### config.mk
export PLATFORM = asap7
export DESIGN_NAME = serial_shift_ctrl
export DESIGN_NICKNAME = d
export VERILOG_FILES = /design/src/rtl/serial_shift_ctrl.sv
export SDC_FILE = /design/constraint.sdc
export NUM_CORES = 1
export LEC_CHECK = 0
export BUFFER_PORTS_ARGS = -buffer_cell BUFx2_ASAP7_75t_R
export CELL_PAD_IN_SITES_DETAIL_PLACEMENT = 0
export CELL_PAD_IN_SITES_GLOBAL_PLACEMENT = 1
export CORE_MARGIN = 2
export CORE_UTILIZATION = 40
export CORNER = BC
export CTS_BUF_LIST = BUFx4_ASAP7_75t_R
export DETAILED_ROUTE_END_ITERATION = 6
export PLACE_DENSITY_LB_ADDON = 0.1
export RECOVER_POWER = 50
export SYNTH_ARGS = -nofsm -noshare
export SYNTH_HDL_FRONTEND = slang
export SYNTH_SLANG_ARGS = --single-unit
export TNS_END_PERCENT = 50
### constraint.sdc
# times in ps, capacitances in fF
create_clock -name Clk -period 470 [get_ports Clk]
set_clock_uncertainty 20 [all_clocks]
set_input_delay 23.5 -clock Clk [delete_from_list [all_inputs] [get_ports Clk]]
set_output_delay 23.5 -clock Clk [all_outputs]
set_load 10 [all_outputs]
### src/rtl/serial_shift_ctrl.sv
// serial_shift_ctrl: full-duplex LSB-first shift controller with
// valid/ready load, abort, Done/Aborted pulses and an idle gap.
//
// Ports:
//   Clk, Reset          clock, synchronous active-high reset
//   In_valid/In_ready   parallel word handshake, In_data word
//   Abort               cancel a transfer in progress
//   Ser_in/Ser_out      serial receive/transmit bit
//   Ser_en              serial bit valid this cycle
//   Bit_cnt             index of bit currently on Ser_out
//   Rx_data             last completed received word
//   Done/Aborted        one-cycle completion/cancel pulses
//   Busy                controller not idle
module serial_shift_ctrl #(
    parameter int N   = 8,
    parameter int GAP = 2,
    parameter int CW  = $clog2(N)
) (
    input  logic          Clk,
    input  logic          Reset,
    input  logic          In_valid,
    output logic          In_ready,
    input  logic [N-1:0]  In_data,
    input  logic          Abort,
    input  logic          Ser_in,
    output logic          Ser_out,
    output logic          Ser_en,
    output logic [CW-1:0] Bit_cnt,
    output logic [N-1:0]  Rx_data,
    output logic          Done,
    output logic          Aborted,
    output logic          Busy
);

    localparam logic [1:0] S_IDLE  = 2'd0;
    localparam logic [1:0] S_SHIFT = 2'd1;
    localparam logic [1:0] S_GAP   = 2'd2;

    // Gap counter is kept at least one bit wide so GAP=0/1 builds still
    // elaborate; with GAP=0 the GAP state is simply never entered.
    localparam int GW = (GAP > 1) ? $clog2(GAP) : 1;

    logic [1:0]    state_q, state_d;
    logic [N-1:0]  shreg_q, shreg_d;
    logic [CW-1:0] cnt_q, cnt_d;
    logic [GW-1:0] gap_q, gap_d;
    logic [N-1:0]  rx_q, rx_d;
    logic          done_q, done_d;
    logic          abt_q, abt_d;

    always_comb begin
        state_d = state_q;
        shreg_d = shreg_q;
        cnt_d   = cnt_q;
        gap_d   = gap_q;
        rx_d    = rx_q;
        done_d  = 1'b0;
        abt_d   = 1'b0;
        case (state_q)
            S_IDLE: begin
                if (In_valid) begin
                    shreg_d = In_data;
                    cnt_d   = '0;
                    state_d = S_SHIFT;
                end
            end
            S_SHIFT: begin
                // Abort outranks completion, even on the last bit.
                if (Abort) begin
                    state_d = S_IDLE;
                    cnt_d   = '0;
                    abt_d   = 1'b1;
                end else begin
                    shreg_d = {Ser_in, shreg_q[N-1:1]};
                    if (cnt_q == CW'(N - 1)) begin
                        rx_d    = {Ser_in, shreg_q[N-1:1]};
                        done_d  = 1'b1;
                        cnt_d   = '0;
                        gap_d   = '0;
                        state_d = (GAP > 0) ? S_GAP : S_IDLE;
                    end else begin
                        cnt_d = cnt_q + 1'b1;
                    end
                end
            end
            S_GAP: begin
                if (gap_q == GW'(GAP - 1)) begin
                    state_d = S_IDLE;
                end else begin
                    gap_d = gap_q + 1'b1;
                end
            end
            default: state_d = S_IDLE;
        endcase
    end

    always_ff @(posedge Clk) begin
        if (Reset) begin
            state_q <= S_IDLE;
            shreg_q <= '0;
            cnt_q   <= '0;
            gap_q   <= '0;
            rx_q    <= '0;
            done_q  <= 1'b0;
            abt_q   <= 1'b0;
        end else begin
            state_q <= state_d;
            shreg_q <= shreg_d;
            cnt_q   <= cnt_d;
            gap_q   <= gap_d;
            rx_q    <= rx_d;
            done_q  <= done_d;
            abt_q   <= abt_d;
        end
    end

    assign In_ready = (state_q == S_IDLE);
    assign Busy     = (state_q != S_IDLE);
    assign Ser_en   = (state_q == S_SHIFT);
    assign Ser_out  = Ser_en & shreg_q[0];
    assign Bit_cnt  = cnt_q;
    assign Rx_data  = rx_q;
    assign Done     = done_q;
    assign Aborted  = abt_q;

endmodule

* After elaboration in Yosys (flattened, before gate mapping)
Index checks and enable logic that the tools add are counted.
Word-level totals: register bits after elaboration 24, input port bits 13, output and inout port bits 17, word-level logic and storage cells 49
Operators by class: reduce and logical (&&, ||, !) cells 11, mux-type cells 18, bitwise operators 3, equality and inequality tests 8, add/subtract/negate cells 2
Operators with widths (count):
- $mux W8 | 2
- $pmux W8 S2 | 1
- $reduce_and A3 Y1 | 4
- $mux W3 | 3
- $mux W2 | 4
- $ne A2 B2 Y1 const B | 3
- $pmux W2 S3 | 1
- $pmux W3 S2 | 1
- $reduce_bool A2 Y1 | 3
- $mux W1 | 5
- $add A3 B1 Y3 const B | 1
- $eq A3 B3 Y1 const B | 1
- $ne A3 B2 Y1 const B | 1
- $reduce_or A3 Y1 | 1
- $eq A2 B1 Y1 const B | 1
- $eq A2 B2 Y1 const B | 1
- $logic_not A2 Y1 | 1
- $ne A2 B1 Y1 const B | 1
- $not A1 Y1 | 2
- $pmux W1 S2 | 1
- $reduce_and A2 Y1 | 1
- $reduce_or A2 Y1 | 1
- $add A1 B1 Y1 const B | 1
- $and A1 B1 Y1 | 1

* Depth between registers and ports, before layout
Gate-level depths: netlist of the first run.
word-level depth 4, gate-level depth with buffers 7, mapped depth without buffers 4

* Worst setup path before layout of the first run
Ideal clock, no wire load.
path type register to register, start reg state_q[1], end reg state_q[0], required time 434.7 ps, data arrival time 167.1 ps, library setup time 15.3 ps, buffers on the path 1, slack 267.6 ps, stages on the path, launching flop included 6, clock period less this slack 202.4 ps, path through DFFHQNx1 > BUFx3 > NAND2x1 > INVx1 > AO21x1 > AND3x1
Between the ends: cells in the longest elaborated chain, start to end 3, elaborated cells on any way between the ends 8, classes of those cells 5 x eq/ne; 1 x mux; 2 x reduce/logical
Ends and longest elaborated chain:
- start: declaration | line 43 | logic [1:0] state_q, state_d;
- start signal: assignment | line 107 | state_q <= state_d;
- $logic_not A2 Y1 (*)
- via In_ready | line 22 | output logic In_ready,
- $ne A2 B2 Y1 (no source line)
- $reduce_and A3 Y1 (no source line)
The timed path passes the listed nets; every way through them passes the cells marked *. A chain may end at the register's enable or synchronous reset.

* Worst setup path after layout of the first run
start reg state_q[1], end reg rx_q[3], in the netlist Rx_data[3]
Between the ends: cells in the longest elaborated chain, start to end 2
Ends and longest elaborated chain:
- $eq A2 B1 Y1 | line 59 | case (state_q)
- $reduce_and A3 Y1 (no source line)
- end signal: assignment | line 111 | rx_q <= rx_d;
- end: declaration | line 47 | logic [N-1:0] rx_q, rx_d;
No other way between the ends.

==> flow_summary.ini, run 1 <==
[clock_tree]
cts_setup_buffers = 0
clkTransAtPathRegs_ps = 20
clock_path_buffers = 2
cts_buffers = 3
tritoncts = built
clkLatencyLatePin_ps = 40
htreeDepth = 1
cts.sink_count = 24
clockRootBuffer = BUFx4
cts_resized = 0

[hold_path]
min_path_type = in2reg
holdPathEnd = state_q[1]$_SDFFE_PP0P_
hold_start = Reset
min_path_cells = 4

[power]
peakVddDrop_mv = 1.920
cellPowerDensity_mw_per_mm2 = 7389
p_total_mw = 0.1531
p_leak_nw = 11.34

[worst_setup_path]
reg2regPathDepth = 4
critPathRequiredTime_ps = 483
r2r_end = Rx_data[3]$_SDFFE_PP0P_
critical_path_arrival_ps = 232
crit_type = reg2reg
regToRegStartpoint = state_q[1]$_SDFFE_PP0P_
crit_path_max_fanout = 18
ff2ff_setup_slack_ps = 250
critPathMaxStageDelay_ps = 67
critPathLaunchType = register
crit_path_end_kind = register
crit_chain = INVx2 > OR4x1 > NAND2x1 > OA211x2
critPathSlowestCell = DFFHQNx1

[placement]
place_hpwl_um = 230.5
place_congestion = 0.4996
dp.cells = 195
dp_slack_ps = 251.0
io_buffers = 29

[die]
rows = 22
die_area_um2 = 106.9
die_h_um = 10.34
io_pins = 30
initial_utilization_pct = 43.22
core_um2 = 37.21
die_w_um = 10.34

[cells_and_area]
areaGrowthSynthToFinish_pct = 28.83
final_nets = 193
fill_cells = 228
finish.utilization_pct = 55.68
fin_cells = 223
drive_gt1_share_pct = 40.78
antennaDiodeCount = 0

[yosys]
yosysSeqAreaShare_pct = 43.52
yosysUniqueCellTypes = 21
synthTopCellsByArea = DFFHQNx1, INVx1, AO221x1
synth_area_per_cell_um2 = 0.1237
synth_seq_cells = 24
syn_inst = 130
synth_fp_nets = 143
synth_area_leader_cell = DFFHQNx1
synth_top_area_share_pct = 43.52
syn_area_um2 = 16.08
ys_warn_count = 1

[routing]
routed-via-count = 1206
drc = 0
wl_m2_um = 137
wl_m3_um = 132
wire_per_inst_um = 1.350
viasPerCell = 5.408
ant_nets = 0
wl_m4_um = 23
initialDrtViolationCount = 59
wirelength_um = 301
first_pass_iters = 4

[sta]
tightestPinTransition_ps = 109.6
fin_crit_ps = 219.7
finalCritPeriodShare_pct = 46.74
final-setup-viol-count = 0
slew_headroom_pct = 65.73
hold_violations = 0
worst_slack_ps = 250.3
max_clock_freq_mhz = 4552
tns_ps = 0
rsz0062_at_grt = false
drv_slew = 0

[global_route]
grt_pass1_vias = 1073
grt_max_degree = 19
grt.total_usage_pct = 3.562
grt-ovfl-total = 0
grt_pass1_wl_um = 510

[run_status]
status = finished clean

[flow_run]
cap_violations = 0
## cells in the mapped netlist (all sizes together)
library cell  instances
XNOR2                 1
OA211                10
INV                  36
NOR2                  4
NAND2                11
AOI21                 8
OAI21                 1
AND3                  6
AND2                  2
DFFHQN               24
AO221                 8
AO32                  3
BUF                   8
OR2                   2
AO21                  4
OR4                   1
OR3                   1
## sequential cells by signal, indices dropped and copies added, names as in the netlist
name	cells
Bit_cnt	3
gap_q	1
state_q	2
Aborted	1
Rx_data	8
shreg_q	8
Done	1
## area by class of cell
cell class,count,area [um2],area share (%)
inverters,36,1.589,7.671
flip-flops and latches,24,6.998,33.78
repair buffers,53,3.864,18.65
well taps,44,1.283,6.193
clock buffers,3,0.3062,1.478
clock inverters,1,0.05832,0.2815
multi-input cells,62,6.619,31.95
## cells by family (layout without fill, tap and decap cells)
family	Yosys count	after routing	synth area share (%)
compound gates	34	34	25.39
simple gates	27	27	14.78
xor+xnor	1	1	0.9973
buf+inv	44	93	15.32
flops	24	24	43.52
## routing by layer
layer	up-vias	part of all wire, %	track usage [%]
M7	-	0	0
M6	0	0	0
M5	0	2.7	1.298
M4	19	7.6	1.709
M3	58	44	6.020
M2	611	46	8.433
M1	518	-	-
## repair_timing
item | in CTS | in global routing
setup endpoints to repair | 0 | 0
hold buffers | 24 | 0
endpoints found under the hold margin | 15 | 0
## worst max-delay path by stage
stage	start	end	slack (ps)
floorplan	state_q[1]$_SDFFE_PP0P_	state_q[0]$_SDFFE_PP0P_	268
global placement	state_q[1]$_SDFFE_PP0P_	Rx_data[6]$_SDFFE_PP0P_	252
detailed placement	state_q[1]$_SDFFE_PP0P_	Rx_data[4]$_SDFFE_PP0P_	251
CTS	state_q[1]$_SDFFE_PP0P_	Rx_data[3]$_SDFFE_PP0P_	252
global route	state_q[1]$_SDFFE_PP0P_	Rx_data[3]$_SDFFE_PP0P_	243
finish	state_q[1]$_SDFFE_PP0P_	Rx_data[3]$_SDFFE_PP0P_	250
## report_power, final
| part | internal (mW) | switching [mW] |
|---|---|---|
| combinational | 0.0126 | 0.0157 |
| clock | 0.0161 | 0.0237 |
| sequential | 0.0811 | 0.00380 |
## metrics by stage
step / hold WS (ps) / instance area [um2]
finish: 3.029 / 20.72
global route: 4.875 / 20.72
CTS: 4.160 / 20.72
detailed placement: 16.11 / 18.60
global placement: 16.50 / 18.60
floorplan: 1.353 / 16.08
## worst max-delay path: cells and delay by family, from the launching register on
family | cells | cell delay, ps
and+or+nand+nor | 2 | 85
AOI/OAI and AO/OA | 1 | 22
buffers and inverters | 1 | 12
DFF | 1 | 67
## placed cells by master, fill, tap and decap left out, types with 2 or more instances in the layout
master	Yosys	routed
INVx2	1	2
AO32x1	3	3
AOI21x1	8	8
DFFHQNx1	24	24
NAND2x1	11	11
INVx1	35	35
OR2x2	2	2
BUFx2	4	53
BUFx4	0	3
NOR2x1	4	4
AO21x1	4	4
AND3x1	6	6
AND2x2	2	2
AO221x1	8	8
OA211x2	10	10
Power figures use the tool's default switching activity.
==> run 2, diff against run 1 <==
--- a/config.mk
+++ b/config.mk
@@ -5,6 +5,7 @@
 export SDC_FILE = /design/constraint.sdc
 export NUM_CORES = 1
 export LEC_CHECK = 0
+export ABC_AREA = 1
 export BUFFER_PORTS_ARGS = -buffer_cell BUFx2_ASAP7_75t_R
 export CELL_PAD_IN_SITES_DETAIL_PLACEMENT = 0
 export CELL_PAD_IN_SITES_GLOBAL_PLACEMENT = 1
==> constraint.sdc (replaced) <==
# times in ps, capacitances in fF
create_clock -name Clk -period 225 [get_ports Clk]
set_clock_uncertainty 20 [all_clocks]
set_input_delay 11.25 -clock Clk [delete_from_list [all_inputs] [get_ports Clk]]
set_output_delay 11.25 -clock Clk [all_outputs]
set_load 10 [all_outputs]
==> run 2 against run 1 <==
- the flow now finishes with violations (hold timing)
- cell count rose by 31%
- first-iteration DRC count fell by 68%
- critical path depth fell by 1
- sequential share of layout area fell by 8.4 points
- non-clock buffer count rose by 27
- core utilization fell by 1.2 points
- synthesized cell count rose by 26%
- register-to-register slack got worse by 230 ps
- cell area rose by 34%
- sequential power rose by 100%
- critical path type is now reg2out
- critical endpoint is now Ser_out
==> flow_summary.ini, run 2 <==
[sta]
slew_headroom_pct = 82.41
rsz0062_at_grt = false
hold_violations = 1
hold-worst-slack_ps = -0.4729
drv_slew = 0
final-setup-viol-count = 0
tightestPinTransition_ps = 56.30
fin_crit_ps = 209.8
tns_ps = 0
max_clock_freq_mhz = 4767
finalCritPeriodShare_pct = 93.23

[die]
die_area_um2 = 127.7
rows = 26
die_h_um = 11.30
io_pins = 30
initial_utilization_pct = 41.96
die_w_um = 11.30
core_um2 = 50.80

[worst_setup_path]
critPathLaunchType = register
critical_path_arrival_ps = 179
r2r_end = Rx_data[6]$_SDFFE_PP0P_
crit_path_end_kind = output pin
crit_type = reg2out
critPathRequiredTime_ps = 194
regToRegStartpoint = state_q[1]$_SDFFE_PP0P_
ff2ff_setup_slack_ps = 20
reg2regPathDepth = 6
crit_path_max_fanout = 7

[cells_and_area]
drive_gt1_share_pct = 39.17
multiInputGateArea_um2 = 11.39
layout_common_cells = BUFx2, INVx1, DFFHQNx1, NOR2x1
antennaDiodeCount = 0
fin_cells = 292
final_nets = 254
seq_area_um2 = 7.013
areaGrowthSynthToFinish_pct = 29.82
fill_cells = 289
final_common_cell = BUFx2

[routing]
ant_nets = 0
drc = 0
wl_m3_um = 189
wire_per_inst_um = 1.373
viasPerCell = 5.144
wirelength_um = 401
first_pass_iters = 2
wl_m2_um = 175
routed-via-count = 1502
initialDrtViolationCount = 19
wl_m4_um = 23

[yosys]
synth_top_area_share_pct = 32.83
synth_seq_cells = 24
syn_inst = 164
synthTopCellsByArea = DFFHQNx1, OAI21x1, NOR2x1
synth_area_per_cell_um2 = 0.1300
synth_common_cells = INVx1, DFFHQNx1, NOR2x1
ys_warn_count = 1
yosysUniqueCellTypes = 23
synth_area_leader_cell = DFFHQNx1
synth_fp_nets = 177
synthFlopType = DFFHQNx1
yosysMostFrequentCell = INVx1
syn_area_um2 = 21.32
yosysSeqAreaShare_pct = 32.83
async_flop_share_pct = 0

[hold_path]
hold_start = Abort
holdPathEnd = Aborted$_SDFF_PP0_
min_path_cells = 5
min_path_type = in2reg

[placement]
dp.cells = 242
place_congestion = 0.5197
io_buffers = 29
place_hpwl_um = 300.6

[clock_tree]
htreeDepth = 1
cts_buffers = 3
cts.sink_count = 24
tritoncts = built
clkLatencyLatePin_ps = 40
clock_path_buffers = 2
clkTransAtPathRegs_ps = 21
clockRootBuffer = BUFx4

[global_route]
grt.total_usage_pct = 4.072
grt-ovfl-total = 0
grt_pass1_wl_um = 671
grt_max_degree = 20
grt_pass1_vias = 1417

[run_status]
status = finished with violations
violations = hold timing

[power]
cellPowerDensity_mw_per_mm2 = 13140
p_leak_nw = 16.11
peakVddDrop_mv = 3.523

[flow_run]
cap_violations = 0
run 2: per-layer routing:
metal  up-vias  GRT usage, %  share of wire [%]
M2         779         9.060                 44
M1         663             -                  -
M7           -             0                  0
M6           0             0                  0
M5           0         1.253                3.0
M3          47         8.012                 47
M4          13         1.411                5.7
run 2: layout make-up:
| type | instances | area share [%] |
|---|---|---|
| Clock buffer | 3 | 1.106 |
| Clock inverter | 1 | 0.2634 |
| Inverter | 29 | 5.163 |
| Multi-Input combinational cell | 103 | 41.15 |
| Sequential cell | 24 | 25.34 |
| Tap cell | 52 | 5.479 |
| Timing Repair Buffer | 80 | 21.50 |
run 2: cell families (layout without fill, tap and decap cells):
group / count (synthesis) / in the layout / share of synthesized area [%]
compound gates: 41 / 41 / 21.55
buf+inv: 37 / 113 / 12.86
flops: 24 / 24 / 32.83
simple gates: 62 / 62 / 32.76
run 2: how the worst max path moves through the flow:
stage	from	end	slack, ps	cells after the start
after floorplan	state_q[1]$_SDFFE_PP0P_	shreg_q[6]$_SDFFE_PP0P_	45	6
after global placement	state_q[1]$_SDFFE_PP0P_	shreg_q[2]$_SDFFE_PP0P_	31	6
final	state_q[1]$_SDFFE_PP0P_	Ser_out	15	3
after detailed placement	state_q[1]$_SDFFE_PP0P_	shreg_q[5]$_SDFFE_PP0P_	29	6
after global routing	state_q[1]$_SDFFE_PP0P_	In_ready	10	4
after CTS	state_q[0]$_SDFFE_PP0P_	Ser_en	3	3
run 2: repair_timing:
item                                   in CTS  in global routing
setup buffers                               0                  3
resized for setup                           1                  0
pin swaps                                   0                  0
endpoints found under the hold margin      24                  0
setup endpoints to repair                   1                  1
hold buffers                               43                  0
run 2: metrics by stage:
step / power [mW] / utilization, % / instance area, um2 / hold slack [ps] / worst slack (ps)
3_3_place_gp: 0.2613 / 47.39 / 24.07 / 10.86 / 30.56
5_1_grt: 0.3761 / 54.48 / 27.67 / 0.2356 / 10.30
4_1_cts: 0.3642 / 54.33 / 27.60 / 0.4918 / 3.333
2_1_floorplan: 0.2520 / - / 21.32 / -13.49 / 45.10
6_report: 0.3636 / 54.48 / 27.67 / -0.4729 / 15.23
3_5_place_dp: 0.2619 / 47.39 / 24.07 / 11.14 / 28.73
run 2: report_power, final:
group / internal (mW) / leakage [nW] / switching, mW
Sequential: 0.169 / 3.96 / 0.00293
Clock: 0.0347 / 0.277 / 0.0540
Combinational: 0.0405 / 11.9 / 0.0624
Total: 0.244 / 16.1 / 0.119
run 2: worst max-delay path, cell delays in order (launching register included):
cell	delay (ps)
DFFHQNx1	61
BUFx3	30
AND3x1	19
BUFx2	26
